--- src/rtl/alu_pkg.sv ---
// Shared definitions for the parametrised sequencing ALU.
// Optional feature macro: ALU_MUL_EN (adds op 7 = MUL to the core and the auto sequence).
package alu_pkg;

    typedef enum logic [2:0] {
        OP_ADD = 3'd0,
        OP_SUB = 3'd1,
        OP_AND = 3'd2,
        OP_OR  = 3'd3,
        OP_XOR = 3'd4,
        OP_SHL = 3'd5,
        OP_SHR = 3'd6,
        OP_MUL = 3'd7
    } alu_op_e;

    // Last op of the auto sequence when the multiplier is not built in.
    localparam alu_op_e OP_LAST_BASE = OP_SHR;

endpackage

--- src/rtl/alu_core.sv ---
// Purely combinational WIDTH-bit ALU: result, carry/borrow/shift-out and signed overflow.
// Optional feature macro: ALU_MUL_EN (op 7 = unsigned multiply, low half as result).
module alu_core
    import alu_pkg::*;
#(
    parameter int WIDTH = 8
) (
    input  logic [WIDTH-1:0] a,
    input  logic [WIDTH-1:0] b,
    input  alu_op_e          op,
    output logic [WIDTH-1:0] r,
    output logic             c,
    output logic             v
);

    localparam int MSB = WIDTH - 1;

    logic [WIDTH:0] sum;
    logic [WIDTH:0] diff;
`ifdef ALU_MUL_EN
    logic [2*WIDTH-1:0] prod;
`endif

    // Select the result and flags for the current op; op 7 without the multiplier yields all zeros.
    always_comb begin
        sum  = {1'b0, a} + {1'b0, b};
        diff = {1'b0, a} - {1'b0, b};
`ifdef ALU_MUL_EN
        prod = {{WIDTH{1'b0}}, a} * {{WIDTH{1'b0}}, b};
`endif
        r = '0;
        c = 1'b0;
        v = 1'b0;
        case (op)
            OP_ADD: begin
                r = sum[MSB:0];
                c = sum[WIDTH];
                v = (a[MSB] == b[MSB]) && (sum[MSB] != a[MSB]);
            end
            OP_SUB: begin
                r = diff[MSB:0];
                c = diff[WIDTH];
                v = (a[MSB] != b[MSB]) && (diff[MSB] != a[MSB]);
            end
            OP_AND: r = a & b;
            OP_OR:  r = a | b;
            OP_XOR: r = a ^ b;
            OP_SHL: begin
                r = {a[MSB-1:0], 1'b0};
                c = a[MSB];
            end
            OP_SHR: begin
                r = {1'b0, a[MSB:1]};
                c = a[0];
            end
`ifdef ALU_MUL_EN
            OP_MUL: begin
                r = prod[MSB:0];
                v = |prod[2*WIDTH-1:WIDTH];
            end
`endif
            default: begin
                r = '0;
                c = 1'b0;
                v = 1'b0;
            end
        endcase
    end

endmodule

--- src/rtl/alu_seq_param.sv ---
// Auto/manual sequencing ALU with tick prescaler and registered result/flags for display logic.
// Optional feature macro: ALU_MUL_EN (auto sequence spans 0..7 and manual op 7 is accepted).
module alu_seq_param
    import alu_pkg::*;
#(
    parameter  int WIDTH       = 8,
    parameter  int TICK_CYCLES = 100_000_000,
    localparam int CNT_W       = $clog2(TICK_CYCLES)
) (
    input  logic             clk,
    input  logic             rst_n,
    input  logic [WIDTH-1:0] a_i,
    input  logic [WIDTH-1:0] b_i,
    input  logic             mode_i,
    input  logic [2:0]       op_sel_i,
    input  logic             step_i,
    input  logic             hold_i,
    output logic [WIDTH-1:0] result_o,
    output logic [2:0]       op_o,
    output logic             carry_o,
    output logic             zero_o,
    output logic             ovf_o,
    output logic             op_chg_o
);

    localparam logic [CNT_W-1:0] CNT_MAX = CNT_W'(TICK_CYCLES - 1);
`ifdef ALU_MUL_EN
    localparam logic [2:0] LAST_OP = 3'(OP_MUL);
`else
    localparam logic [2:0] LAST_OP = 3'(OP_LAST_BASE);
`endif

    logic [CNT_W-1:0] cnt_q, cnt_d;
    logic             mode_q, mode_d;
    logic [2:0]       op_q, op_d;
    logic [2:0]       op_prev_q, op_prev_d;
    logic             op_chg_q, op_chg_d;
    logic [WIDTH-1:0] result_q, result_d;
    logic             carry_q, carry_d;
    logic             zero_q, zero_d;
    logic             ovf_q, ovf_d;

    logic             mode_edge;
    logic             tick;
    logic             op_sel_ok;
    logic [WIDTH-1:0] core_r;
    logic             core_c;
    logic             core_v;

    alu_core #(
        .WIDTH (WIDTH)
    ) u_core (
        .a  (a_i),
        .b  (b_i),
        .op (alu_op_e'(op_q)),
        .r  (core_r),
        .c  (core_c),
        .v  (core_v)
    );

    // Prescaler: a mode change restarts the count and swallows any tick due that cycle.
    always_comb begin
        mode_d    = mode_i;
        mode_edge = mode_i ^ mode_q;
        tick      = (cnt_q == CNT_MAX) && !mode_edge;
        if (mode_edge || (cnt_q == CNT_MAX)) begin
            cnt_d = '0;
        end else begin
            cnt_d = cnt_q + CNT_W'(1);
        end
    end

    // Op sequencer: auto steps on unheld ticks, manual loads op_sel_i when it names a built-in op.
    always_comb begin
`ifdef ALU_MUL_EN
        op_sel_ok = 1'b1;
`else
        op_sel_ok = (op_sel_i != 3'(OP_MUL));
`endif
        op_d = op_q;
        if (mode_i) begin
            if (step_i && op_sel_ok) begin
                op_d = op_sel_i;
            end
        end else if (tick && !hold_i) begin
            op_d = (op_q == LAST_OP) ? 3'd0 : op_q + 3'd1;
        end
        op_prev_d = op_q;
        op_chg_d  = (op_q != op_prev_q);
    end

    // Output stage: capture the core result computed with the op in force before this edge.
    always_comb begin
        result_d = core_r;
        carry_d  = core_c;
        ovf_d    = core_v;
        zero_d   = (core_r == '0);
    end

    // State and output registers, cleared asynchronously.
    always_ff @(posedge clk or negedge rst_n) begin
        if (!rst_n) begin
            cnt_q     <= '0;
            mode_q    <= 1'b0;
            op_q      <= 3'd0;
            op_prev_q <= 3'd0;
            op_chg_q  <= 1'b0;
            result_q  <= '0;
            carry_q   <= 1'b0;
            zero_q    <= 1'b0;
            ovf_q     <= 1'b0;
        end else begin
            cnt_q     <= cnt_d;
            mode_q    <= mode_d;
            op_q      <= op_d;
            op_prev_q <= op_prev_d;
            op_chg_q  <= op_chg_d;
            result_q  <= result_d;
            carry_q   <= carry_d;
            zero_q    <= zero_d;
            ovf_q     <= ovf_d;
        end
    end

    assign result_o = result_q;
    assign op_o     = op_q;
    assign carry_o  = carry_q;
    assign zero_o   = zero_q;
    assign ovf_o    = ovf_q;
    assign op_chg_o = op_chg_q;

endmodule

--- config.mk ---
export PLATFORM = ihp-sg13g2
export DESIGN_NAME = alu_seq_param
export DESIGN_NICKNAME = d
export VERILOG_FILES = /design/src/rtl/alu_pkg.sv /design/src/rtl/alu_core.sv /design/src/rtl/alu_seq_param.sv
export SDC_FILE = /design/constraint.sdc
export NUM_CORES = 1
export LEC_CHECK = 0
export BUFFER_PORTS_ARGS = -buffer_cell sg13g2_buf_1
export CORE_UTILIZATION = 60
export CTS_CLUSTER_SIZE = 4
export DETAILED_ROUTE_END_ITERATION = 7
export HOLD_SLACK_MARGIN = 0.06
export PLACE_DENSITY = 0.79
export SYNTH_ARGS = -nofsm -noshare
export SYNTH_HDL_FRONTEND = slang
export SYNTH_HIERARCHICAL = 1
export SYNTH_SLANG_ARGS = --single-unit
export TNS_END_PERCENT = 50
--- constraint.sdc ---
create_clock -name clk -period 1.9 [get_ports clk]
set_clock_uncertainty 0.1 [all_clocks]
set_input_delay 0.095 -clock clk [delete_from_list [all_inputs] [get_ports clk]]
set_output_delay 0.095 -clock clk [all_outputs]
set_load 0.02 [all_outputs]
==> summary.txt, run 1 <==
Cells and area
  • Share of layout cells above drive strength 1: 0.0345
  • Area of the multi-input gates: 0.00338 mm²
  • Design area: 0.00647 mm²
  • Sequential Area: 0.00225 mm²
  • P&R area growth vs syn: 7.47%
  • Ant diodes: 0
  • Fill cells: 528
  • # nets final: 517

Global routing
  • First-pass GRT wire length: 18.1 mm
  • Gr usage total: 0.0851
  • Vias in the first global route: 3075
  • Largest net degree at the start of global routing: 9
  • Initial antenna violation count: 0
  • Overflow after GRT: 0

Floorplanning
  • Area of the core: 0.00981 mm²
  • Starting Density: 0.614
  • Die Area: 0.0183 mm²
  • Io pins: 39
  • Tap cell count: 0
  • Die X: 135 µm
  • # rows: 26
  • Die H: 135 µm

Clock network
  • Clk slew on worst S/H paths: 0.05 ns
  • CTS tree: done
  • Root Driver: buf_4
  • Htree depth: 3
  • Cts bufs inserted: 9
  • Clock Sinks: 46
  • Later-pin clock latency in the skew report: 0.23 ns
  • Max clock buf depth: 2
  • Post-cts sizing count: 0

Critical path
  • FF-to-FF End: zero_o
  • Reg2Reg Launch Point: op_o[1]
  • Critical path fanouts, max: 7
  • Worst-case reg-to-reg path depth: 10
  • Startpoint Class: register
  • CP Data Required Time: 1.91 ns
  • Crit. End Element: register
  • Kind of critical path: register to register
  • Crit path DAT: 1.65 ns
  • Flop-to-flop setup slack: 0.27 ns

Detailed routing
  • DRC marker count from the first detailed-route iteration: 329
  • Top Layer Used: Metal4
  • Vias per inst: 6.50
  • Remaining antenna violation count: 0
  • Metal4 Routed Length: 559 µm
  • WL per Instance: 22.0 µm
  • Metal3 routed wirelength: 4.04 mm
  • Final routed DRC violation total: 0
  • Router iterations before antenna repair: 4
  • Vias: 3203
  • Metal2 Routed Length: 6.24 mm
  • Final wirelength: 10.8 mm

Power
  • Peak VDD IR: 5890 µV
  • Power per cell area: 370 mW/mm²
  • Leakage: 231 nW
  • Overall power: 2.39 mW

Yosys
  • Cell variety after synth: 38
  • Yosys top cell area share: 0.374
  • Ranking of synthesized cells by area: dfrbpq_1 37%, nor2_1 7.8%, xor2_1 5.5%
  • Simple-Gate Fraction of Synth Area: 0.298
  • Mapped Avg Cell Area: 14.2 µm²
  • Ys flop type: dfrbpq_1
  • YS warnings: 4
  • FF+latch count, synth: 46
  • Most instantiated cells after synthesis: 65 x nor2_1, 46 x dfrbpq_1, 38 x nand2_1
  • XOR/XNOR Fraction of Synth Area: 0.101
  • Post-synthesis compound-gate area fraction: 0.143
  • Synth area leader: dfrbpq_1
  • Largest family of logic cells by synthesized area: simple AND/OR/NAND/NOR gates
  • Post-Syn Area: 0.00602 mm²
  • Top-count cell post-synth: nor2_1
  • Syn Nets: 448
  • Synthesized instance count: 424
  • Seq/Total Area, Yosys: 0.374
  • Mux cell area share after synthesis: 0.0184

STA
  • Final Max Slew Viols: 0
  • Final setup vio count: 0
  • Setup TNS: 0 ns
  • Max-fanout violation count: 0
  • Worst relative slew slack: 0.873
  • Worst-margin pin slew: 0.319 ns
  • Fmax: 612 MHz
  • Final hold viol count: 0
  • Fin crit share: 0.860
  • Final Critical Period: 1.63 ns
  • Final hold slack: 0.100 ns
  • Final worst slack: 0.266 ns
  • RSZ-0062 raised after global routing: no

Min path
  • Hold depth: 4
  • Hold path startpoint: op_sel_i[0]
  • HP Class: primary input to register
  • Hold Path Sink: op_o[0]

Place
  • Detail Placement HPWL: 8.59 mm
  • Port bufs: 38
  • Routability cong.: 0.481
  • Dpl ws: 0.149 ns
  • Placement Cell Area: 0.00630 mm²

Run
  • Max_cap viols: 0

Status
  • Run status: completed
power by group:
group,switching [mW],total [mW],internal (mW)
logic,0.350,0.545,0.195
clock network,0.199,0.376,0.177
registers,0.0357,1.47,1.44
critical path, stage by stage, from the launching register on:
cell	delay [ns]
dfrbpq_1	0.26
buf_1	0.17
buf_1	0.17
nor2_1	0.14
and2_1	0.11
a22oi_1	0.08
o21ai_1	0.08
a21oi_1	0.08
o21ai_1	0.09
nor4_1	0.13
and2_1	0.11
through the flow:
step | instances | utilization
finish | 493 | 0.660
global route | 493 | 0.660
CTS | 493 | 0.660
detailed placement | 480 | 0.642
global placement | 480 | 0.642
floorplan | 424 | -
state kept, by name, indices dropped and copies added, names as in the netlist:
name / cells
ovf_o: 1
cnt_q: 27
result_o: 8
mode_q: 1
op_prev_q: 3
carry_o: 1
op_chg_o: 1
op_o: 3
zero_o: 1
kinds of logic after synthesis:
group / after synthesis
AO/OA/AOI/OAI: 85
XOR/XNOR: 42
buffers and inverters: 40
flip-flops: 46
multiplexers: 6
AND/OR/NAND/NOR: 205
what timing repair did:
| item | 4_1_cts | 5_1_grt |
|---|---|---|
| endpoints found under the hold margin | 5 | 0 |
| hold buffers | 2 | 0 |
| setup buffers | 0 | 0 |
worst max path at each step:
| stage | from | end | cells past startpoint | slack (ns) |
|---|---|---|---|---|
| after floorplan | op_o[0] | zero_o | 8 | 0.40 |
| after global placement | b_i[0] | zero_o | 11 | 0.20 |
| after detailed placement | b_i[0] | zero_o | 11 | 0.15 |
| after CTS | op_o[1] | zero_o | 10 | 0.31 |
| after global routing | op_o[0] | zero_o | 10 | 0.16 |
| final | op_o[1] | zero_o | 10 | 0.27 |
metal layers:
| metal | track usage | vias to the layer above |
|---|---|---|
| Metal1 | - | 1648 |
| Metal2 | 0.245 | 1439 |
| Metal3 | 0.110 | 116 |
| Metal4 | 0.00233 | 0 |
| Metal5 | 0 | - |
final cells by class:
cell class | instances | area share
Clock buffer | 9 | 0.0202
Clock inverter | 2 | 0.00168
Inverter | 18 | 0.0151
Multi-Input combinational cell | 338 | 0.522
Sequential cell | 46 | 0.348
Timing Repair Buffer | 80 | 0.0925
placed cells by master, fill, tap and decap left out:
master and n:
buf_4 9, or2_2 1, nand3b_1 3, and4_1 1
nand2_2 1, nand3_1 33, nand2b_1 5, nand4_1 13
xnor2_1 19, a21o_1 4, nor2_2 1, dfrbpq_1 46
nor2b_1 8, or3_1 3, xor2_1 23, nor3_1 5
mux2_1 5, nor4_1 7, and3_1 4, nor2_1 65
nor4_2 1, nor2b_2 1, a21oi_1 22, and2_1 7
a22oi_1 16, o21ai_1 34, nor3_2 1, inv_1 20
mux2_2 1, or4_1 2, buf_1 78, a221oi_1 9
dlygate4sd3_1 2, or2_1 4, nand2b_2 1, nand2_1 38
(Power assumes the default switching activity.)
==> inputs of run 2 (changes only) <==
Settings changed: CELL_PAD_IN_SITES_DETAIL_PLACEMENT set to 1, CELL_PAD_IN_SITES_GLOBAL_PLACEMENT set to 2, CORE_UTILIZATION 60 to 38, PLACE_DENSITY 0.79 to 0.78.
==> summary.txt, run 2 (synthesized netlist as in run 1, its figures left out) <==
Cells and area
  • Fill cells: 1110 (was 528)
  • Largest Register: cnt_q (unchanged)
  • Share of layout cells above drive strength 1: 0.0384 (was 0.0345)
  • Commonest cells after routing, fill and taps aside: 78 x buf_1, 65 x nor2_1, 46 x dfrbpq_1 (unchanged)
  • P&R area growth vs syn: 7.77% (was 7.47%)
  • Max reg flops: 27 (unchanged)
  • Most common cell after layout, fill and taps aside: buf_1 (unchanged)
  • Ant diodes: 0 (unchanged)
  • Design area: 0.00649 mm² (was 0.00647 mm²)
  • # nets final: 519 (was 517)

Run
  • Max_cap viols: 0 (unchanged)

Power
  • Power per cell area: 373 mW/mm² (was 370 mW/mm²)
  • Net Sw Frac: 0.252 (was 0.244)
  • Comb power frac: 0.232 (was 0.228)
  • Peak VDD IR: 4790 µV (was 5890 µV)
  • Internal power: 1.81 mW (about the same)
  • Sw power: 609 µW (was 585 µW)
  • Leakage: 517 nW (was 231 nW)
  • Seq pwr share: 0.610 (was 0.615)
  • Clock share of power: 0.158 (was 0.157)

STA
  • Final Max Slew Viols: 0 (unchanged)
  • Final hold viol count: 0 (unchanged)
  • Final setup vio count: 0 (unchanged)
  • Max-fanout violation count: 0 (unchanged)
  • Setup TNS: 0 ns (unchanged)
  • RSZ-0062 raised after global routing: no (unchanged)
  • Worst relative slew slack: 0.844 (was 0.873)
  • Fmax: 616 MHz (was 612 MHz)
  • Final Critical Period: 1.62 ns (was 1.63 ns)
  • Worst-margin pin slew: 0.392 ns (was 0.319 ns)
  • Fin crit share: 0.855 (was 0.860)

Floorplanning
  • Die X: 161 µm (was 135 µm)
  • Starting Density: 0.397 (was 0.614)
  • Area of the core: 0.0152 mm² (was 0.00981 mm²)
  • Die Area: 0.0259 mm² (was 0.0183 mm²)
  • Die H: 161 µm (was 135 µm)
  • Tap cell count: 0 (unchanged)
  • # rows: 32 (was 26)
  • Io pins: 39 (unchanged)

Critical path
  • Startpoint Class: primary input (was register)
  • Slowest CP cell: a221oi_1 (was dfrbpq_1)
  • Kind of critical path: primary input to register (was register to register)
  • Crit path DAT: 1.64 ns (was 1.65 ns)
  • Crit. End Element: register (unchanged)
  • Crit-path cells: buf_1, nand3_1, a21o_1, a221oi_1, nor2_1, nand3b_1, o21ai_1, a221oi_1, a221oi_1, nor4_1, and2_1 (was buf_1, buf_1, nor2_1, and2_1, a22oi_1, o21ai_1, a21oi_1, o21ai_1, nor4_1, and2_1)
  • CP Data Required Time: 1.91 ns (about the same)
  • Critical path fanouts, max: 8 (was 7)
  • Reg2Reg Launch Point: op_o[1] (unchanged)
  • Flop-to-flop setup slack: 0.28 ns (was 0.27 ns)
  • Max incr delay on CP: 0.29 ns (was 0.26 ns)
  • CP most frequent cell: a221oi_1
  • Worst-case reg-to-reg path depth: 7 (was 10)
  • FF-to-FF End: zero_o (unchanged)

Clock network
  • Later-pin clock latency in the skew report: 0.23 ns (about the same)
  • Cts bufs inserted: 9 (unchanged)
  • Htree depth: 3 (unchanged)
  • CTS tree: done (unchanged)
  • Root Driver: buf_4 (unchanged)
  • Max clock buf depth: 2 (unchanged)
  • Clock Sinks: 46 (unchanged)
  • Clk slew on worst S/H paths: 0.04 ns (was 0.05 ns)

Global routing
  • Routing usage on Metal4: 0.00315 (was 0.00233)
  • Largest net degree at the start of global routing: 9 (unchanged)
  • Metal3 Track Usage GR: 0.0940 (was 0.110)
  • Gr busiest metal: Metal2 (unchanged)
  • Gr usage total: 0.0693 (was 0.0851)
  • First-pass GRT wire length: 21.0 mm (was 18.1 mm)
  • Vias in the first global route: 3271 (was 3075)
  • Metal2 Usage GRT: 0.192 (was 0.245)
  • Initial antenna violation count: 0 (unchanged)
  • Overflow after GRT: 0 (unchanged)

Place
  • Detail Placement HPWL: 10.4 mm (was 8.59 mm)
  • Routability cong.: 0.467 (was 0.481)
  • Placement Cell Area: 0.00632 mm² (was 0.00630 mm²)
  • Port bufs: 38 (unchanged)

Min path
  • Hold Path Sink: op_o[0] (unchanged)
  • HP Class: primary input to register (unchanged)
  • Hold depth: 4 (unchanged)
  • Hold path startpoint: op_sel_i[0] (unchanged)

Detailed routing
  • DRC marker count from the first detailed-route iteration: 175 (was 329)
  • Vias per inst: 6.44 (was 6.50)
  • Final wirelength: 13.1 mm (was 10.8 mm)
  • WL per Instance: 26.4 µm (was 22.0 µm)
  • Remaining antenna violation count: 0 (unchanged)
  • Router iterations before antenna repair: 4 (unchanged)
  • Vias: 3189 (was 3203)
  • Final routed DRC violation total: 0 (unchanged)

Status
  • Run status: completed (unchanged)
run 2: worst max path at each step:
stage,from,endpoint,slack [ns],cells past startpoint
after floorplan,op_o[0],zero_o,0.40,8
after global placement,b_i[0],zero_o,0.16,11
after CTS,op_o[1],zero_o,0.25,7
after global routing,op_o[1],zero_o,0.11,7
after detailed placement,b_i[0],zero_o,0.07,11
final,b_i[0],zero_o,0.28,11
run 2: repair_timing:
action,in CTS,in global routing
gates resized for setup,0,0
endpoints found under the hold margin,3,1
setup buffers,0,0
hold buffers,1,1
run 2: critical path, delay by kind of cell:
kind	cells	cell delay [ns]
AO/OA/AOI/OAI	5	0.76
buffers and inverters	1	0.16
AND/OR/NAND/NOR	5	0.62
run 2: area by class of cell:
class	count	area, µm²	area share
multi-input cells	338	3380	0.521
flip-flops and latches	46	2250	0.347
repair buffers	82	617	0.0951
clock buffers	9	131	0.0201
inverters	18	98.0	0.0151
clock inverters	2	10.9	0.00168
run 2: layer usage:
| layer | vias up | routed length [µm] | part of all wire |
|---|---|---|---|
| Metal1 | 1653 | - | - |
| Metal5 | - | 3 | 0.00023 |
| Metal3 | 63 | 5240 | 0.40 |
| Metal4 | 2 | 368 | 0.028 |
| Metal2 | 1471 | 7450 | 0.57 |
run 2: power groups by stage:
stage / Sequential [mW] / Clock (mW) / Combinational [mW]
3_5_place_dp: 1.49 / 0 / 0.559
4_1_cts: 1.48 / 0.396 / 0.564
2_1_floorplan: 1.53 / 0 / 0.322
5_1_grt: 1.48 / 0.431 / 0.625
3_3_place_gp: 1.49 / 0 / 0.551
6_report: 1.48 / 0.383 / 0.561
run 2: through the flow:
stage                      util  hold WS [ns]  total power [mW]  std cells  worst slack (ns)
after floorplan               -        0.0272              1.86        424             0.396
after global placement    0.417         0.186              2.04        482             0.162
after detailed placement  0.417         0.182              2.05        482            0.0685
after CTS                 0.427        0.0608              2.44        494             0.248
after global routing      0.428         0.117              2.54        495             0.114
final                     0.428         0.101              2.42        495             0.276
==> inputs of run 3 (changes only) <==
Clock period 1.9 ns to 1.5 ns, I/O delays scaled along.
==> summary.txt, run 3 (synthesized netlist as in run 1, its figures left out) <==
Status
  • Run status: completed (unchanged)

STA
  • Worst-margin pin slew: 0.296 ns (was 0.392 ns)
  • Final Critical Period: 1.43 ns
  • Setup TNS: 0 ns (unchanged)
  • Final setup vio count: 0 (unchanged)
  • Final hold viol count: 0 (unchanged)
  • Final hold slack: 0.0840 ns (was 0.101 ns)
  • Fmax: 698 MHz
  • Max-fanout violation count: 0 (unchanged)
  • Fin crit share: 0.955
  • Worst relative slew slack: 0.882 (was 0.844)
  • Final Max Slew Viols: 0 (unchanged)
  • Final worst slack: 0.0678 ns (was 0.276 ns)

Critical path
  • Crit path DAT: 1.45 ns (was 1.64 ns)
  • Worst-case reg-to-reg path depth: 10 (was 7)
  • Startpoint Class: register (was primary input)
  • Crit. End Element: register (unchanged)
  • FF-to-FF End: zero_o (unchanged)
  • Kind of critical path: register to register (was primary input to register)
  • Flop-to-flop setup slack: 0.07 ns (was 0.28 ns)
  • Reg2Reg Launch Point: op_o[0] (was op_o[1])
  • CP Data Required Time: 1.51 ns (was 1.91 ns)
  • Critical path fanouts, max: 5 (was 8)

Cells and area
  • Ant diodes: 0 (unchanged)
  • Max reg flops: 27 (unchanged)
  • P&R area growth vs syn: 17.4% (was 7.77%)
  • Most common cell after layout, fill and taps aside: buf_1 (unchanged)
  • Share of layout cells above drive strength 1: 0.0836 (was 0.0384)
  • Largest Register: cnt_q (unchanged)
  • Final Non-Filler Cells: 562 (was 495)
  • Commonest cells after routing, fill and taps aside: 126 x buf_1, 64 x nor2_1, 44 x dfrbpq_1 (was 78 x buf_1, 65 x nor2_1, 46 x dfrbpq_1)
  • Design area: 0.00707 mm² (was 0.00649 mm²)
  • # nets final: 586 (was 519)
  • Core Util, Final: 0.467 (was 0.428)

Clock network
  • Htree depth: 3 (unchanged)
  • Clk slew on worst S/H paths: 0.04 ns (about the same)
  • Max clock buf depth: 2 (unchanged)
  • Cts bufs inserted: 9 (unchanged)
  • CTS tree: done (unchanged)
  • Later-pin clock latency in the skew report: 0.23 ns (about the same)
  • Clock Sinks: 46 (unchanged)
  • Root Driver: buf_4 (unchanged)

Min path
  • Hold path startpoint: op_sel_i[0] (unchanged)
  • Hold depth: 4 (unchanged)
  • Hold Path Sink: op_o[0] (unchanged)
  • HP Class: primary input to register (unchanged)

Detailed routing
  • Vias: 3412 (was 3189)
  • Vias per inst: 6.07 (was 6.44)
  • DRC marker count from the first detailed-route iteration: 177 (was 175)
  • Final wirelength: 13.4 mm (was 13.1 mm)
  • Remaining antenna violation count: 0 (unchanged)
  • WL per Instance: 23.8 µm (was 26.4 µm)
  • Router iterations before antenna repair: 4 (unchanged)
  • Final routed DRC violation total: 0 (unchanged)

Power
  • Net Sw Frac: 0.251 (was 0.252)
  • Power per cell area: 448 mW/mm² (was 373 mW/mm²)
  • Leakage: 471 nW (was 517 nW)
  • Comb power frac: 0.260 (was 0.232)
  • Overall power: 3.17 mW (was 2.42 mW)
  • Internal power: 2.37 mW (was 1.81 mW)
  • Peak VDD IR: 8500 µV (was 4790 µV)
  • Seq pwr share: 0.588 (was 0.610)
  • Clock share of power: 0.152 (was 0.158)
  • Sw power: 795 µW (was 609 µW)

Floorplanning
  • Die X: 161 µm (unchanged)
  • # rows: 32 (unchanged)
  • Io pins: 39 (unchanged)
  • Starting Density: 0.397 (unchanged)
  • Die Area: 0.0259 mm² (unchanged)
  • Area of the core: 0.0152 mm² (unchanged)
  • Tap cell count: 0 (unchanged)
  • Die H: 161 µm (unchanged)

Place
  • Routability cong.: 0.483 (was 0.467)
  • Dpl ws: -0.156 ns (was 0.0685 ns)
  • Placement Cell Area: 0.00681 mm² (was 0.00632 mm²)
  • Placed Cells: 546 (was 482)
  • Detail Placement HPWL: 10.8 mm (was 10.4 mm)
  • Port bufs: 38 (unchanged)

Global routing
  • Gr usage total: 0.0704 (was 0.0693)
  • First-pass GRT wire length: 21.7 mm (was 21.0 mm)
  • Overflow after GRT: 0 (unchanged)
  • Largest net degree at the start of global routing: 9 (unchanged)
  • Vias in the first global route: 3491 (was 3271)
  • Initial antenna violation count: 0 (unchanged)

Run
  • Max_cap viols: 0 (unchanged)
## run 3: worst max path at each step
stage | from | end | slack (ns) | cells past startpoint
2_1_floorplan | a_i[0] | zero_o | 0.03 | 10
5_1_grt | op_o[0] | zero_o | -0.04 | 10
4_1_cts | cnt_q[1] | cnt_q[10] | 0.006 | 7
3_5_place_dp | a_i[0] | zero_o | -0.16 | 11
3_3_place_gp | a_i[0] | zero_o | -0.11 | 11
6_report | op_o[0] | zero_o | 0.07 | 10
## run 3: final cells by class
cell class / instances / area, µm²
clock buffers: 9 / 131
clock inverters: 2 / 10.9
fillers: 1142 / 8080
inverters: 18 / 99.8
multi-input cells: 338 / 3420
flip-flops and latches: 46 / 2260
repair buffers: 149 / 1150
## run 3: power groups by stage
stage	Combinational (mW)	Clock, mW	Sequential [mW]
after floorplan	0.409	0	1.94
after CTS	0.799	0.497	1.86
after global placement	0.784	0	1.88
after global routing	0.915	0.539	1.87
final	0.823	0.482	1.86
after detailed placement	0.791	0	1.88
## run 3: worst max-delay path, stage by stage (launching register included)
cell and delay (ns):
dfrbpq_2 0.21, buf_1 0.10, o21ai_1 0.10, a21oi_1 0.08, a21oi_1 0.07, nor2_1 0.04, a221oi_1 0.10, o21ai_1 0.12
nor4_2 0.18, buf_2 0.12, and2_1 0.08
## run 3: metal layers
layer   wire (µm)  vias up  part of all wire  GRT usage
Metal2       7930     1559              0.59      0.197
Metal3       5120       59              0.38     0.0965
Metal4        323        0             0.024          0
Metal1          -     1794                 -          -
Metal5          0        -                 0          0
## run 3: repair_timing
item | in CTS | in global routing
setup buffers | 0 | 4
hold buffers | 1 | 0
resized for setup | 1 | 14
pin swaps | 0 | 6
endpoints found under the setup margin | 1 | 17
gates cloned | 0 | 0
endpoints found under the hold margin | 1 | 0
